==> config.mk <==
export PLATFORM = asap7
export DESIGN_NAME = bus_arbiter_flat
export DESIGN_NICKNAME = d
export VERILOG_FILES = /design/src/rtl/bus_arbiter_if.sv /design/src/rtl/bus_arbiter.sv /design/src/flat_wrapper.sv
export SDC_FILE = /design/constraint.sdc
export NUM_CORES = 1
export LEC_CHECK = 0
export ABC_AREA = 1
export BUFFER_PORTS_ARGS = -buffer_cell BUFx3_ASAP7_75t_R
export CORE_ASPECT_RATIO = 1.4
export CORE_MARGIN = 1
export CORE_UTILIZATION = 35
export CORNER = BC
export DETAILED_ROUTE_END_ITERATION = 10
export GPL_TIMING_DRIVEN = 0
export PLACE_DENSITY = 0.6
export SLEW_MARGIN = 30
export SYNTH_ARGS = -nofsm -noshare
export SYNTH_HDL_FRONTEND = slang
export SYNTH_SLANG_ARGS = --single-unit
==> constraint.sdc <==
# times in ps, capacitances in fF
create_clock -name clk -period 390 [get_ports clk]
set_input_delay 117 -clock clk [delete_from_list [all_inputs] [get_ports clk]]
set_output_delay 117 -clock clk [all_outputs]
set_load 2 [all_outputs]
==> src/rtl/bus_arbiter_if.sv <==
// bus_arbiter_if: one femto bus channel carrying request fields one way and response/fault the other
interface bus_arbiter_if #(
  parameter int ADDR_WIDTH = 32,
  parameter int DATA_WIDTH = 32,
  parameter int ACC_WIDTH = 2
);
  logic [ADDR_WIDTH-1:0] addr;
  logic w_rb;
  logic [ACC_WIDTH-1:0] acc;
  logic [DATA_WIDTH-1:0] wdata;
  logic req;
  logic [DATA_WIDTH-1:0] rdata;
  logic resp;
  logic fault;
  modport master (output addr, w_rb, acc, wdata, req, input rdata, resp, fault);
  modport slave (input addr, w_rb, acc, wdata, req, output rdata, resp, fault);
endinterface

==> src/rtl/bus_arbiter.sv <==
// bus_arbiter: two-master round-robin arbiter with one-deep request buffers, one transaction in flight.
// Optional BUS_ARB_TIMEOUT_EN: fault the owner after TIMEOUT_CYCLES silent WAIT cycles.
module bus_arbiter #(
  parameter int ADDR_WIDTH = 32,
  parameter int DATA_WIDTH = 32,
  parameter int ACC_WIDTH = 2,
  parameter int TIMEOUT_CYCLES = 255
) (
  input logic clk,
  input logic rst,
  bus_arbiter_if.slave m0,
  bus_arbiter_if.slave m1,
  bus_arbiter_if.master s
);
  localparam int SW = ADDR_WIDTH + 1 + ACC_WIDTH + DATA_WIDTH;
  typedef enum logic {IDLE, WAIT} state_t;
  state_t state;
  logic [1:0] pending, req, busy, accept, drop;
  logic last_grant, owner, winner, grant, done_ok, done_fault, tmo;
  logic [SW-1:0] slot [2];
`ifdef BUS_ARB_TIMEOUT_EN
  localparam int CW = $clog2(TIMEOUT_CYCLES + 1);
  logic [CW-1:0] cnt;
  assign tmo = state == WAIT && cnt == CW'(TIMEOUT_CYCLES - 1) && !s.resp && !s.fault;
  // WAIT-cycle counter, restarted on every grant
  always_ff @(posedge clk) cnt <= (rst || grant) ? '0 : state == WAIT ? cnt + 1'b1 : cnt;
`else
  logic unused_timeout;
  assign tmo = 1'b0;
  assign unused_timeout = TIMEOUT_CYCLES != 0;
`endif
  assign req = {m1.req, m0.req};
  assign busy = pending | (state == WAIT ? 2'b01 << owner : 2'b00);
  assign accept = req & ~busy;
  assign drop = req & busy;
  assign winner = &pending ? ~last_grant : pending[1];
  assign grant = state == IDLE && |pending;
  assign done_fault = state == WAIT && (s.fault || tmo);
  assign done_ok = state == WAIT && s.resp && !s.fault;
  assign m0.resp = done_ok && !owner;
  assign m1.resp = done_ok && owner;
  assign m0.rdata = s.rdata;
  assign m1.rdata = s.rdata;
  // Request slots; only read once their pending bit is set, so no reset needed
  always_ff @(posedge clk) begin
    if (accept[0]) slot[0] <= {m0.addr, m0.w_rb, m0.acc, m0.wdata};
    if (accept[1]) slot[1] <= {m1.addr, m1.w_rb, m1.acc, m1.wdata};
  end
  // Arbitration FSM with registered slave request and fault pulses
  always_ff @(posedge clk) begin
    if (rst) begin
      state <= IDLE;
      pending <= '0;
      last_grant <= 1'b1;
      owner <= 1'b0;
      s.req <= 1'b0;
      s.addr <= '0;
      s.w_rb <= 1'b0;
      s.acc <= '0;
      s.wdata <= '0;
      m0.fault <= 1'b0;
      m1.fault <= 1'b0;
    end else begin
      pending <= (pending & ~(grant ? 2'b01 << winner : 2'b00)) | accept;
      s.req <= grant;
      m0.fault <= drop[0] || (done_fault && !owner);
      m1.fault <= drop[1] || (done_fault && owner);
      if (grant) begin
        state <= WAIT;
        owner <= winner;
        {s.addr, s.w_rb, s.acc, s.wdata} <= slot[winner];
      end else if (done_ok || done_fault) begin
        state <= IDLE;
        last_grant <= owner;
      end
    end
  end
endmodule
==> src/flat_wrapper.sv <==
// flat-port wrapper written by rule: the top's interface ports become plain ports
module bus_arbiter_flat 
#(
  parameter int ADDR_WIDTH = 32,
  parameter int DATA_WIDTH = 32,
  parameter int ACC_WIDTH = 2,
  parameter int TIMEOUT_CYCLES = 255
)
  (clk, rst, m0_addr, m0_w_rb, m0_acc, m0_wdata, m0_req, m0_rdata, m0_resp, m0_fault, m1_addr, m1_w_rb, m1_acc, m1_wdata, m1_req, m1_rdata, m1_resp, m1_fault, s_addr, s_w_rb, s_acc, s_wdata, s_req, s_rdata, s_resp, s_fault);
  bus_arbiter_if #(.ADDR_WIDTH(ADDR_WIDTH), .DATA_WIDTH(DATA_WIDTH), .ACC_WIDTH(ACC_WIDTH)) m0_i ();
  bus_arbiter_if #(.ADDR_WIDTH(ADDR_WIDTH), .DATA_WIDTH(DATA_WIDTH), .ACC_WIDTH(ACC_WIDTH)) m1_i ();
  bus_arbiter_if #(.ADDR_WIDTH(ADDR_WIDTH), .DATA_WIDTH(DATA_WIDTH), .ACC_WIDTH(ACC_WIDTH)) s_i ();
  input logic clk;
  input logic rst;
  input wire logic [$bits(m0_i.addr)-1:0] m0_addr;
  input wire logic [$bits(m0_i.w_rb)-1:0] m0_w_rb;
  input wire logic [$bits(m0_i.acc)-1:0] m0_acc;
  input wire logic [$bits(m0_i.wdata)-1:0] m0_wdata;
  input wire logic [$bits(m0_i.req)-1:0] m0_req;
  output wire logic [$bits(m0_i.rdata)-1:0] m0_rdata;
  output wire logic [$bits(m0_i.resp)-1:0] m0_resp;
  output wire logic [$bits(m0_i.fault)-1:0] m0_fault;
  input wire logic [$bits(m1_i.addr)-1:0] m1_addr;
  input wire logic [$bits(m1_i.w_rb)-1:0] m1_w_rb;
  input wire logic [$bits(m1_i.acc)-1:0] m1_acc;
  input wire logic [$bits(m1_i.wdata)-1:0] m1_wdata;
  input wire logic [$bits(m1_i.req)-1:0] m1_req;
  output wire logic [$bits(m1_i.rdata)-1:0] m1_rdata;
  output wire logic [$bits(m1_i.resp)-1:0] m1_resp;
  output wire logic [$bits(m1_i.fault)-1:0] m1_fault;
  output wire logic [$bits(s_i.addr)-1:0] s_addr;
  output wire logic [$bits(s_i.w_rb)-1:0] s_w_rb;
  output wire logic [$bits(s_i.acc)-1:0] s_acc;
  output wire logic [$bits(s_i.wdata)-1:0] s_wdata;
  output wire logic [$bits(s_i.req)-1:0] s_req;
  input wire logic [$bits(s_i.rdata)-1:0] s_rdata;
  input wire logic [$bits(s_i.resp)-1:0] s_resp;
  input wire logic [$bits(s_i.fault)-1:0] s_fault;
  assign m0_i.addr = m0_addr;
  assign m0_i.w_rb = m0_w_rb;
  assign m0_i.acc = m0_acc;
  assign m0_i.wdata = m0_wdata;
  assign m0_i.req = m0_req;
  assign m0_rdata = m0_i.rdata;
  assign m0_resp = m0_i.resp;
  assign m0_fault = m0_i.fault;
  assign m1_i.addr = m1_addr;
  assign m1_i.w_rb = m1_w_rb;
  assign m1_i.acc = m1_acc;
  assign m1_i.wdata = m1_wdata;
  assign m1_i.req = m1_req;
  assign m1_rdata = m1_i.rdata;
  assign m1_resp = m1_i.resp;
  assign m1_fault = m1_i.fault;
  assign s_addr = s_i.addr;
  assign s_w_rb = s_i.w_rb;
  assign s_acc = s_i.acc;
  assign s_wdata = s_i.wdata;
  assign s_req = s_i.req;
  assign s_i.rdata = s_rdata;
  assign s_i.resp = s_resp;
  assign s_i.fault = s_fault;
  bus_arbiter #(.ADDR_WIDTH(ADDR_WIDTH), .DATA_WIDTH(DATA_WIDTH), .ACC_WIDTH(ACC_WIDTH), .TIMEOUT_CYCLES(TIMEOUT_CYCLES)) u_core (.clk(clk), .rst(rst), .m0(m0_i), .m1(m1_i), .s(s_i));
endmodule
==> results.md, run 1 <==
Run status:
- The run finished with clean final reports.

Floorplanning:
- In this run the core area contains 90 standard-cell rows.
- The horizontal die dimension is 19.5 µm.
- For this design the top-level I/O count stands at 308.
- The area inside the core boundary is 424 µm².
- The die is 26.5 µm tall.
- The total die area is 516 µm².
- The initial utilization of the core area, before any placement, comes to 35.3%.

CTS:
- The clock slew at the register clock pins of the worst setup and hold paths is 14 ps.
- TritonCTS built the clock tree.
- CTS built an H-tree with a depth of 1.
- The clock reaches the later pin of the worst-skew pair after 62 ps.
- Hold repair after CTS inserted 0 buffers.
- The number of setup buffers added after CTS is 0.
- The clock sink count is 209.
- In this run the clock root is driven by a BUFx8.
- In this run the deepest clock path goes through 3 buffers.
- The total clock buffers created by CTS is 13.
- In this run, post-CTS repair resized a total of 0 instances.

Run:
- The number of max-cap violations is 0.

Hold path:
- The worst hold path belongs to the class register to register.

Power:
- The worst IR drop on VDD is around 4.7 mV.
- Summed over all cells, the static leakage comes to 0.112 µW.
- For this design the ratio of total power to cell area is 14400 nW/µm².

Placed design:
- The worst setup slack after placement is ~95 ps.
- Port buffering added 273 buffers.
- The congestion estimate from routability-driven global placement came to 0.540.
- Counting tap cells, the placed design contains a total of roughly 1600 instances.
- The estimated wirelength of the detail-placed design is between 2000 and 3000 µm.

Logic synthesis:
- For this run, the number of Yosys warnings is 1.
- After synthesis, flip-flops and latches occupy 40.7% of the total area.
- The dominant synthesized flop cell is DFFHQNx1.
- The net count after synthesis is 1301.
- The XOR/XNOR share of the synthesized area is 0%.
- The top-area cell type share of the netlist area is approximately 41%.
- The post-synthesis simple-gate area fraction is 25.4%.
- The synthesized netlist cell count is 1129.
- The post-synthesis compound-gate area fraction is about 22%.
- Of the total synthesized cell area, the portion taken by full adders, half adders and majority gates is 0%.
- The post-synthesis instance area is 150 µm².
- Of all cell types, the one taking the most synthesized area is DFFHQNx1.
- In the post-synthesis netlist, the biggest area contributors are DFFHQNx1 41%, AOI21x1 11%, OAI21x1 11%, NAND2x1 9.8%, NAND3x1 7.2%.
- The average cell area after synthesis is 0.133 µm².
- The most common cell in the netlist is DFFHQNx1.
- The unique cell type count in the Yosys netlist is 20.
- For this run, asynchronously set or reset flops after synthesis account for 0%.
- The dominant combinational cell family by area after synthesis is simple AND/OR/NAND/NOR gates.
- By count the netlist is led by 209 x DFFHQNx1, 167 x NAND2x1, 145 x INVx1.
- The number of register bits inferred by synthesis is 209.

Setup path:
- Following the worst setup path forward leads to its endpoint at m1_resp.
- In this run the register-to-register setup slack is 179 ps.
- The worst setup path is of the register to output pin kind.
- The worst path required time is about 270 ps.
- In this run the worst setup path begins at u_core.owner.
- Data on the critical path arrives at its endpoint at 179 ps.
- The critical path capture point type is an output pin.
- Walking the worst path, the cells encountered are INVx1 > AND4x1 > BUFx3.
- In this design, the stage delay of the slowest critical-path cell is 51 ps.
- The endpoint identified for the worst register-to-register timing path is u_core.s.wdata[19].
- Of all nets on the critical path, the largest fanout is 5.
- The worst reg2reg path depth is 6.
- The worst setup path is launched from a register.
- The worst-path cell with the longest stage delay is DFFHQNx1.
- The worst register-to-register path begins at u_core.pending[1].

Detailed routing:
- The detailed-route via count is 9763.
- After detailed routing, the average wire length per cell comes to 2.09 µm.
- The number of DRC markers after the initial detailed-route iteration is ~130.
- The routed via count divided by cell count is ~6.1.
- The first-pass iteration count of the detailed router is 4.
- The number of DRC violations after detailed routing is 0.
- Wires add up to 3360 µm.
- The number of nets with antenna violations after routing is 0.

Final layout:
- The post-route netlist has 38.3% of its cells at a drive strength greater than 1.
- The area growth from synthesis to layout is 23.0%.
- The post-layout instance count excluding filler cells is 1602.
- The repair_antennas step left the layout with diodes totalling 0.
- The sequential cells in the finished layout cover a total of 60.9 µm².
- The filler cell count is about 2100.
- Summing all multi-input logic gate instances after layout gives a little over 70 µm².
- The post-layout net count is 1589.

Timing:
- The final worst-path setup slack is 93.9 ps.
- Dividing the final minimum period by the clock period gives 75.9%.
- The actual transition at the worst max-transition pin is 71.2 ps.
- Setup repair after global routing left no endpoint under its margin.
- The worst-case clock skew is between 3 and 4 ps.
- In the final timing run, aggregate negative setup slack is 0 ps.
- The number of hold violations in the final report is 0.
- The minimum hold slack is 34.5 ps.
- The headroom to the max-slew limit is 77.7%.
- The achievable frequency is 3380 MHz.
- The max-slew violation total from the final report is 0.
- The time the final worst path needs with I/O delays and setup is roughly 300 ps.
- The final number of setup-violating endpoints is 0.

Global routing:
- The first global-routing pass estimated roughly 5100 µm of wire.
- For this run the aggregate overflow at the end of global routing stands at 0.
- The pin count of the biggest net entering global routing is 26.
- The overall track demand over capacity in global routing is 7.85%.
- The number of global-route vias before repair is between 9000 and 10000.
-- per-layer routing --
layer | share of wire (%) | vias to the layer above | routed length (µm) | global-route usage, %
M7 | 0 | - | 0 | 0
M6 | 0 | 0 | 0 | 0
M5 | 3.8 | 0 | 126 | 2.08
M4 | 8.5 | 133 | 284 | 2.69
M3 | 48 | 444 | 1620 | 16.4
M2 | 40 | 5150 | 1330 | 17.0
M1 | - | 4036 | - | -
-- flip-flops by register name, indices dropped and copies added (netlist names) --
signal,flops
u_core.s.w_rb,1
u_core.s.req,1
u_core.owner,1
u_core.last_grant,1
u_core.state,1
u_core.slot,134
u_core.m0.fault,1
u_core.s.acc,2
u_core.pending,2
u_core.s.wdata,32
u_core.m1.fault,1
u_core.s.addr,32
-- report_power, final --
group / internal [µW] / leakage (µW) / total, µW / switching [µW]
Sequential: 1060 / 0.0329 / 1130 / 66.9
Combinational: 345 / 0.0744 / 872 / 526
Clock: 347 / 0.00503 / 651 / 304
Total: 1760 / 0.112 / 2650 / 897
-- worst min path at each step --
stage                                   from                  to  slack [ps]  depth (start not counted)
final                      u_core.slot[1][4]   u_core.slot[1][4]          35                          1
after global routing      u_core.slot[1][63]  u_core.slot[1][63]          35                          1
after CTS                  u_core.slot[1][4]   u_core.slot[1][4]          35                          1
after detailed placement   u_core.slot[1][4]   u_core.slot[1][4]          35                          1
after global placement    u_core.slot[1][44]  u_core.slot[1][44]          34                          1
after floorplan            u_core.slot[1][0]   u_core.slot[1][0]          34                          1
-- worst max-delay path, delay by kind of cell, from the launching register on --
family | cells | cell delay, ps
DFF | 1 | 51
buffers and inverters | 2 | 40
and+or+nand+nor | 1 | 26
-- cells by family after synthesis --
kind of cell | after synthesis
AO/OA/AOI/OAI | 283
buffers and inverters | 286
flip-flops | 209
AND/OR/NAND/NOR | 351
-- final cells by class --
class	count	area share [%]
multi-input combinational	634	38.6
sequential	209	33.1
timing repair buffer	273	13.0
buffer	139	6.13
inverter	147	3.51
tap	180	2.85
clock buffer	18	2.58
clock inverter	2	0.301
-- layout by cell type, fill, tap and decap left out, types with 3 or more instances in the layout --
| cell type | count |
|---|---|
| BUFx2 | 108 |
| BUFx3 | 297 |
| INVx1 | 145 |
| NOR2x1 | 3 |
| OR2x2 | 69 |
| BUFx4f | 5 |
| BUFx16f | 10 |
| AOI21x1 | 143 |
| NAND2x1 | 167 |
| BUFx12f | 3 |
| DFFHQNx1 | 209 |
| OAI21x1 | 139 |
| BUFx8 | 3 |
| NAND2x2 | 41 |
| NAND3x1 | 67 |
-- per-stage QoR --
step,instance area (µm²),total power (µW),util [%]
after floorplan,150,1820,-
after global placement,179,2040,42.2
after detailed placement,179,2040,42.2
after CTS,184,2680,43.5
after global routing,184,2740,43.5
final,184,2650,43.5
No activity file was read; power rests on OpenSTA's default activity.
==> inputs of run 2 (changes only) <==
--- a/config.mk
+++ b/config.mk
@@ -13,7 +13,7 @@
 export CORNER = BC
 export DETAILED_ROUTE_END_ITERATION = 10
 export GPL_TIMING_DRIVEN = 0
-export PLACE_DENSITY = 0.6
+export PLACE_DENSITY = 0.62
 export SLEW_MARGIN = 30
 export SYNTH_ARGS = -nofsm -noshare
 export SYNTH_HDL_FRONTEND = slang
==> constraint.sdc (replaced) <==
# times in ps, capacitances in fF
create_clock -name clk -period 248 [get_ports clk]
set_input_delay 74.4 -clock clk [delete_from_list [all_inputs] [get_ports clk]]
set_output_delay 74.4 -clock clk [all_outputs]
set_load 2 [all_outputs]
==> run 2 against run 1 <==
Worst setup slack got worse by 90 ps. Clock skew rose by 4.1 ps. Worst hold slack got worse by 13 ps. Critical endpoint unchanged. Sequential power rose by 58%. Highest routed layer unchanged. Largest cell class unchanged. Combinational power rose by 57%. Die area did not move. Sequential share of layout area barely moved. Via count fell by 0.18%. Largest power group unchanged. First-iteration DRC count fell by 21%. Critical path depth rose by 1.
==> results.md, run 2 (same netlist as run 1, synthesis figures left out) <==
Run status:
- The run finished with clean final reports.

CTS:
- The clock network latency to the later pin of the worst-skew pair is 63 ps (about the same).
- The CTS root buffer is BUFx8.
- The clock slew at the register clock pins of the worst setup and hold paths was 22 ps (+8 ps).
- The count of hold buffers inserted by post-cts repair is 0 (unchanged).
- The CTS tree is built.
- The clock sink count is 209 (unchanged).
- The total clock buffers created by CTS is 13 (unchanged).
- The level count of the clock H-tree came to 1 (unchanged).
- The maximum root-to-sink buffer count is 3 (unchanged).

Final layout:
- The diode insertion count for antenna repair is 0 (unchanged).
- The most frequent standard cell in the layout excluding fill and tap cells is BUFx3.
- The final instance area is 184 µm² (about the same).
- The filler cell count is 2169 (+1.0%).
- The largest registers in the layout are u_core.slot x134, u_core.s.addr x32, u_core.s.wdata x32.
- The post-layout net count was 1591 (+0.13%).
- The final core utilization came to 43.5% (about the same).
- The largest register by flop count is u_core.slot.
- The number of flip-flops under the largest register name is 134 (unchanged).
- The share of post-route cells with drive strength above 1 is 38.6% (+0.23 points).
- The post-synthesis to final-layout area growth came to 23.0% (about the same).
- In the layout the commonest cells are 298 x BUFx3, 208 x DFFHQNx1, 167 x NAND2x1.

Timing:
- The number of hold violations in the final report was 0 (unchanged).
- The headroom to the max-slew limit came to 76.0% (-1.7 points).
- The achievable frequency is around 4000 MHz.
- The total negative slack for setup checks is 0 ps (unchanged).
- The actual transition at the worst max-transition pin is 76.6 ps (+5.41 ps).
- The final critical path takes up 98.3% of the cycle.
- The worst-case clock skew is 7.86 ps (+4.10 ps).
- The worst path needs 244 ps of the cycle, external delays included.
- The final number of setup-violating endpoints is 0 (unchanged).
- The max-slew violation total from the final report came to 0 (unchanged).
- Setup repair after global routing left no endpoint under its margin.

Detailed routing:
- The detailed-route via count came to 9745 (-0.18%).
- The first-pass iteration count of the detailed router is 2 (-2).
- The total routed wirelength is 3380 µm (+0.80%).
- The per-cell routed wire length is 2.11 µm (+0.68%).
- The number of nets with antenna violations after routing is 0 (unchanged).
- The number of DRC markers after the initial detailed-route iteration is 99 (-21%).
- The number of DRC violations after detailed routing was 0 (unchanged).
- The routed via count divided by cell count is 6.08 (-0.31%).

Setup path:
- The worst path required time is 174 ps (-99 ps).
- The setup path with the least slack is of type register to output pin.
- The worst endpoint data arrival time came to 170 ps (-10 ps).
- The startpoint identified for the worst register-to-register timing path is u_core.owner.
- The worst-case register-to-register setup slack came to 21 ps (-158 ps).
- The kind of launch point of the worst setup path is a register.
- In this run the worst setup path begins at u_core.state.
- The maximum fanout along the worst path is 7 (+2).
- The critical path capture point type is an output pin.

Placed design:
- The estimated wirelength of the detail-placed design is 2660 µm (-0.98%).
- The count of input and output buffers came to 273 (unchanged).
- The final estimated routing congestion in global placement is 0.528 (-2.2%).
- The post-placement cell area came to 179 µm² (unchanged).

Run:
- The number of max-cap violations is 0 (unchanged).

Power:
- The leakage power came to 0.113 µW (+0.29%).
- The worst IR drop on VDD is 6.53 mV (+40%).
- The total power divided by cell area is 22600 nW/µm² (+57%).

Hold path:
- The worst hold path begins at m1_addr[20].
- The tightest min-delay check is of the input port to register type.

Floorplanning:
- The total number of placement rows is 90 (unchanged).
- The initial cell density of the core was 35.3% (unchanged).
- The total die area is 516 µm² (unchanged).
- The count of pins on the block boundary is 308 (unchanged).
- The horizontal die dimension came to 19.5 µm (unchanged).
- The height of the die is 26.5 µm (unchanged).
- The area inside the core boundary is 424 µm² (unchanged).

Global routing:
- The global-route wire length before repair is 5160 µm (+0.64%).
- The pin count of the biggest net entering global routing was 26 (unchanged).
- The leftover overflow at the end of global routing is 0 (unchanged).
- The overall track demand over capacity in global routing came to 7.90% (+0.044 points).
- The number of global-route vias before repair is 9603 (+0.67%).
## run 2: cell count changes in the layout (fill, tap and decap cells not counted), sizes merged
cell,previous run,this run
BUF,430,432
INV,148,149
CKINVDC,1,0
## run 2: report_power, final
part           internal, µW  switching [µW]  total [µW]  leakage, µW
clock network           540             477        1020      0.00493
logic                   546             829        1370       0.0748
registers              1670             105        1780       0.0330
## run 2: timing repair
action,in CTS,in global routing
gates resized for setup,3,1
setup buffers,2,0
setup endpoints to repair,1,2
## run 2: worst max-delay path, cell delays in order (launching register included)
cell and delay (ps):
DFFHQNx1 39, BUFx6f 18, INVx4 10, AND4x1 23, BUFx3 15
## run 2: stage by stage
stage / worst slack, ps / instances / power (µW) / hold slack, ps
after CTS: 1.66 / 1604 / 4210 / 21.6
final: 4.09 / 1604 / 4170 / 21.6
after global placement: 20.3 / 1582 / 3200 / 34.3
after global routing: 0.916 / 1604 / 4300 / 18.8
after floorplan: 45.1 / 1129 / 2860 / 33.7
after detailed placement: 20.6 / 1582 / 3210 / 34.6
## run 2: cell type report
cell class | instances | area (µm²) | share of cell area, %
clock buffer | 18 | 4.71 | 2.56
inverter | 147 | 6.50 | 3.53
sequential | 209 | 61.0 | 33.1
clock inverter | 2 | 0.335 | 0.182
timing repair buffer | 275 | 24.1 | 13.1
buffer | 139 | 11.3 | 6.16
tap | 180 | 5.25 | 2.85
multi-input combinational | 634 | 71.1 | 38.6
## run 2: final timing paths
check,cells after the start,end
worst min register to register,1,u_core.slot[1][49]
worst min-delay path,3,u_core.slot[1][55]
worst max-delay path,4,m1_resp
worst max register to register,7,u_core.slot[1][63]
## run 2: metal layers
layer  global-route usage [%]  up-vias  wire (µm)
M7                          0        -          0
M6                          0        0          0
M5                       1.99        0        114
M4                       2.83      120        306
M3                       16.4      460       1630
M2                       17.1     5125       1330
M1                          -     4040          -
==> inputs of run 3 (changes only) <==
==> constraint.sdc (replaced) <==
# times in ps, capacitances in fF
create_clock -name clk -period 248 [get_ports clk]
set_input_delay 74.4 -clock clk [delete_from_list [all_inputs] [get_ports clk]]
set_output_delay 74.4 -clock clk [all_outputs]
set_load 5 [all_outputs]
==> run 3 against run 2 <==
First-iteration DRC count fell by 4.0%. Critical endpoint unchanged. Via count rose by 0.22%. Sequential share of layout area barely moved. Non-clock buffer count rose by 1. Cell area barely moved. Sequential cell count did not move. Count of clock-buffer cells in the layout did not move. Largest power group unchanged. Global-route usage did not move. Combinational power rose by 8%. Critical path type unchanged. Core utilization barely moved. Routed wire length rose by 0.12%.
==> results.md, run 3 (same netlist as run 1, synthesis figures left out) <==
Timing:
- The total negative slack for setup checks is 0 ps (unchanged).
- The actual transition at the worst max-transition pin is 76.7 ps (+0.0504 ps).
- Setup repair after global routing left no endpoint under its margin.
- The final number of setup-violating endpoints is 0 (unchanged).
- The number of hold violations in the final report was 0 (unchanged).
- The minimum hold slack is 20.8 ps (-0.852 ps).
- The max-slew violation total from the final report was 0 (unchanged).
- The share of the cycle needed by the critical path after routing was 98.7% (+0.30 points).
- The headroom to the max-slew limit was 76.0% (about the same).
- The time the final worst path needs with I/O delays and setup is 245 ps (+0.747 ps).
- The achievable frequency came to 4090 MHz (-0.31%).
- The worst-case clock skew is 7.91 ps (+0.0528 ps).

CTS:
- The clock network latency to the later pin of the worst-skew pair is 63 ps (about the same).
- The total clock buffers created by CTS came to 13 (unchanged).
- The count of hold buffers inserted by post-cts repair is 0 (unchanged).
- The CTS tree is built.
- The CTS root buffer is BUFx8.
- The clock sink count is 209 (unchanged).
- The level count of the clock H-tree is 1 (unchanged).
- The clock slew at the register clock pins of the worst setup and hold paths is 24 ps (+2 ps).
- The maximum root-to-sink buffer count is 3 (unchanged).

Global routing:
- The global-route wire length before repair came to 5150 µm (about the same).
- The layer flagged by global routing as most heavily used is M2.
- The global routing usage on M2 is 17.2% (about the same).
- The M4 usage was 2.83% (unchanged).
- The leftover overflow at the end of global routing was 0 (unchanged).
- The number of global-route vias before repair is 9599 (-0.042%).
- The pin count of the biggest net entering global routing is 26 (unchanged).
- The M3 track utilization from global routing is 16.4% (about the same).
- The overall track demand over capacity in global routing is 7.90% (unchanged).

Power:
- The leakage power is 0.113 µW (about the same).
- The net switching power was 1510 µW (+7.3%).
- The switching share of total power is 35.4% (+1.6 points).
- The power share of the sequential group is 41.6% (-1.0 points).
- The fraction of power consumed by combinational cells is 34.6% (+1.6 points).
- The worst IR drop on VDD came to 6.59 mV (+0.80%).
- The clock network fraction of design power came to 23.8% (-0.6 points).
- The final total power was 4280 µW (+2.6%).
- The cell internal power dissipation was 2760 µW (+0.15%).
- The total power divided by cell area is 23200 nW/µm² (+2.5%).

Floorplanning:
- The height of the die is 26.5 µm (unchanged).
- The horizontal die dimension was 19.5 µm (unchanged).
- The total number of placement rows is 90 (unchanged).
- The count of pins on the block boundary is 308 (unchanged).
- The initial cell density of the core came to 35.3% (unchanged).
- The area inside the core boundary is 424 µm² (unchanged).
- The total die area is 516 µm² (unchanged).

Detailed routing:
- The number of nets with antenna violations after routing is 0 (unchanged).
- The first-pass iteration count of the detailed router is 2 (unchanged).
- The detailed-route via count is 9766 (+0.22%).
- The total routed wirelength is 3390 µm (+0.12%).
- The routed via count divided by cell count is 6.08 (+0.15%).
- The number of DRC markers after the initial detailed-route iteration is 95 (-4.0%).
- The number of DRC violations after detailed routing was 0 (unchanged).
- The per-cell routed wire length is 2.11 µm (about the same).

Final layout:
- The number of flip-flops under the largest register name is 134 (unchanged).
- The most frequent standard cell in the layout excluding fill and tap cells is BUFx3.
- The post-synthesis to final-layout area growth is 23.1% (about the same).
- The register with the most flip-flops in the final layout is u_core.slot.
- The filler cell count was 2165 (-0.18%).
- The diode insertion count for antenna repair is 0 (unchanged).
- The share of post-route cells with drive strength above 1 is 38.6% (+0.043 points).
- The library cells used most frequently in the layout, excluding fill and tap cells, are 299 x BUFx3, 208 x DFFHQNx1, 167 x NAND2x1.
- In the final layout, the registers with the most flip-flops are u_core.slot x134, u_core.s.addr x32, u_core.s.wdata x32.
- The post-layout net count is 1592 (+0.063%).

Setup path:
- The critical path is of the register to output pin type.
- The maximum fanout along the worst path came to 7 (unchanged).
- The worst path required time is 174 ps (about the same).
- The worst reg2reg path depth was 7 (unchanged).
- STA classifies the critical path startpoint as a register.
- The worst setup path is captured at an output pin.
- The worst endpoint data arrival time was 170 ps (about the same).

Hold path:
- The type of the tightest min-delay check is input port to register.
- The cell depth of the worst min-delay path is 3 (unchanged).

Placed design:
- The count of input and output buffers is 273 (unchanged).
- The final estimated routing congestion in global placement came to 0.528 (unchanged).
- The estimated wirelength of the detail-placed design is 2660 µm (unchanged).

Run status:
- The run finished with clean final reports.

Run:
- The number of max-cap violations is 0 (unchanged).
[run 3: changes by cell type in the layout (fill, tap and decap cells not counted)]
cell   previous run  this run
INVx4             1         0
INVx3             0         1
BUFx3           298       299
[run 3: metal layers]
layer / wire length [µm] / share of wire (%)
M5: 114 / 3.4
M3: 1640 / 48
M6: 0 / 0
M4: 302 / 8.9
M2: 1330 / 39
M7: 0 / 0
[run 3: worst max-delay path: stages, from the launching register on]
cell	delay, ps
DFFHQNx1	39
BUFx6f	15
INVx3	10
AND4x1	23
BUFx3	18
[run 3: power groups by stage]
stage          registers (µW)  clock network (µW)  logic (µW)
4_1_cts                  1780                1030        1500
3_3_place_gp             1820                   0        1490
5_1_grt                  1790                1060        1560
3_5_place_dp             1820                   0        1490
2_1_floorplan            1810                   0        1160
6_report                 1780                1020        1480
[run 3: worst paths after layout]
path / startpoint / end / slack, ps
worst max-delay path: u_core.state / m1_resp / 3
worst min-delay path: m1_addr[20] / u_core.slot[1][55] / 21
worst min register to register: u_core.slot[1][49] / u_core.slot[1][49] / 35
worst max register to register: u_core.owner / u_core.slot[1][63] / 21
[run 3: repair_timing]
item                       CTS  global route
resized for setup            3             0
setup endpoints to repair    2             0
setup buffers                3             0
[run 3: area by class of cell]
class	count	area [µm²]	area share, %
Clock inverter	2	0.335	0.182
Clock buffer	18	4.71	2.56
Buffer	139	11.3	6.15
Sequential cell	209	61.0	33.1
Tap cell	180	5.25	2.85
Multi-Input combinational cell	634	71.1	38.6
Timing Repair Buffer	276	24.1	13.1
Inverter	147	6.49	3.52
[run 3: metrics by stage]
step | setup slack, ps | util [%] | area, µm² | instances
after floorplan | 45.1 | - | 150 | 1129
after global placement | 20.3 | 42.2 | 179 | 1582
after detailed placement | 20.6 | 42.2 | 179 | 1582
after CTS | 3.36 | 43.5 | 184 | 1605
after global routing | 0.381 | 43.5 | 184 | 1605
final | 3.35 | 43.5 | 184 | 1605
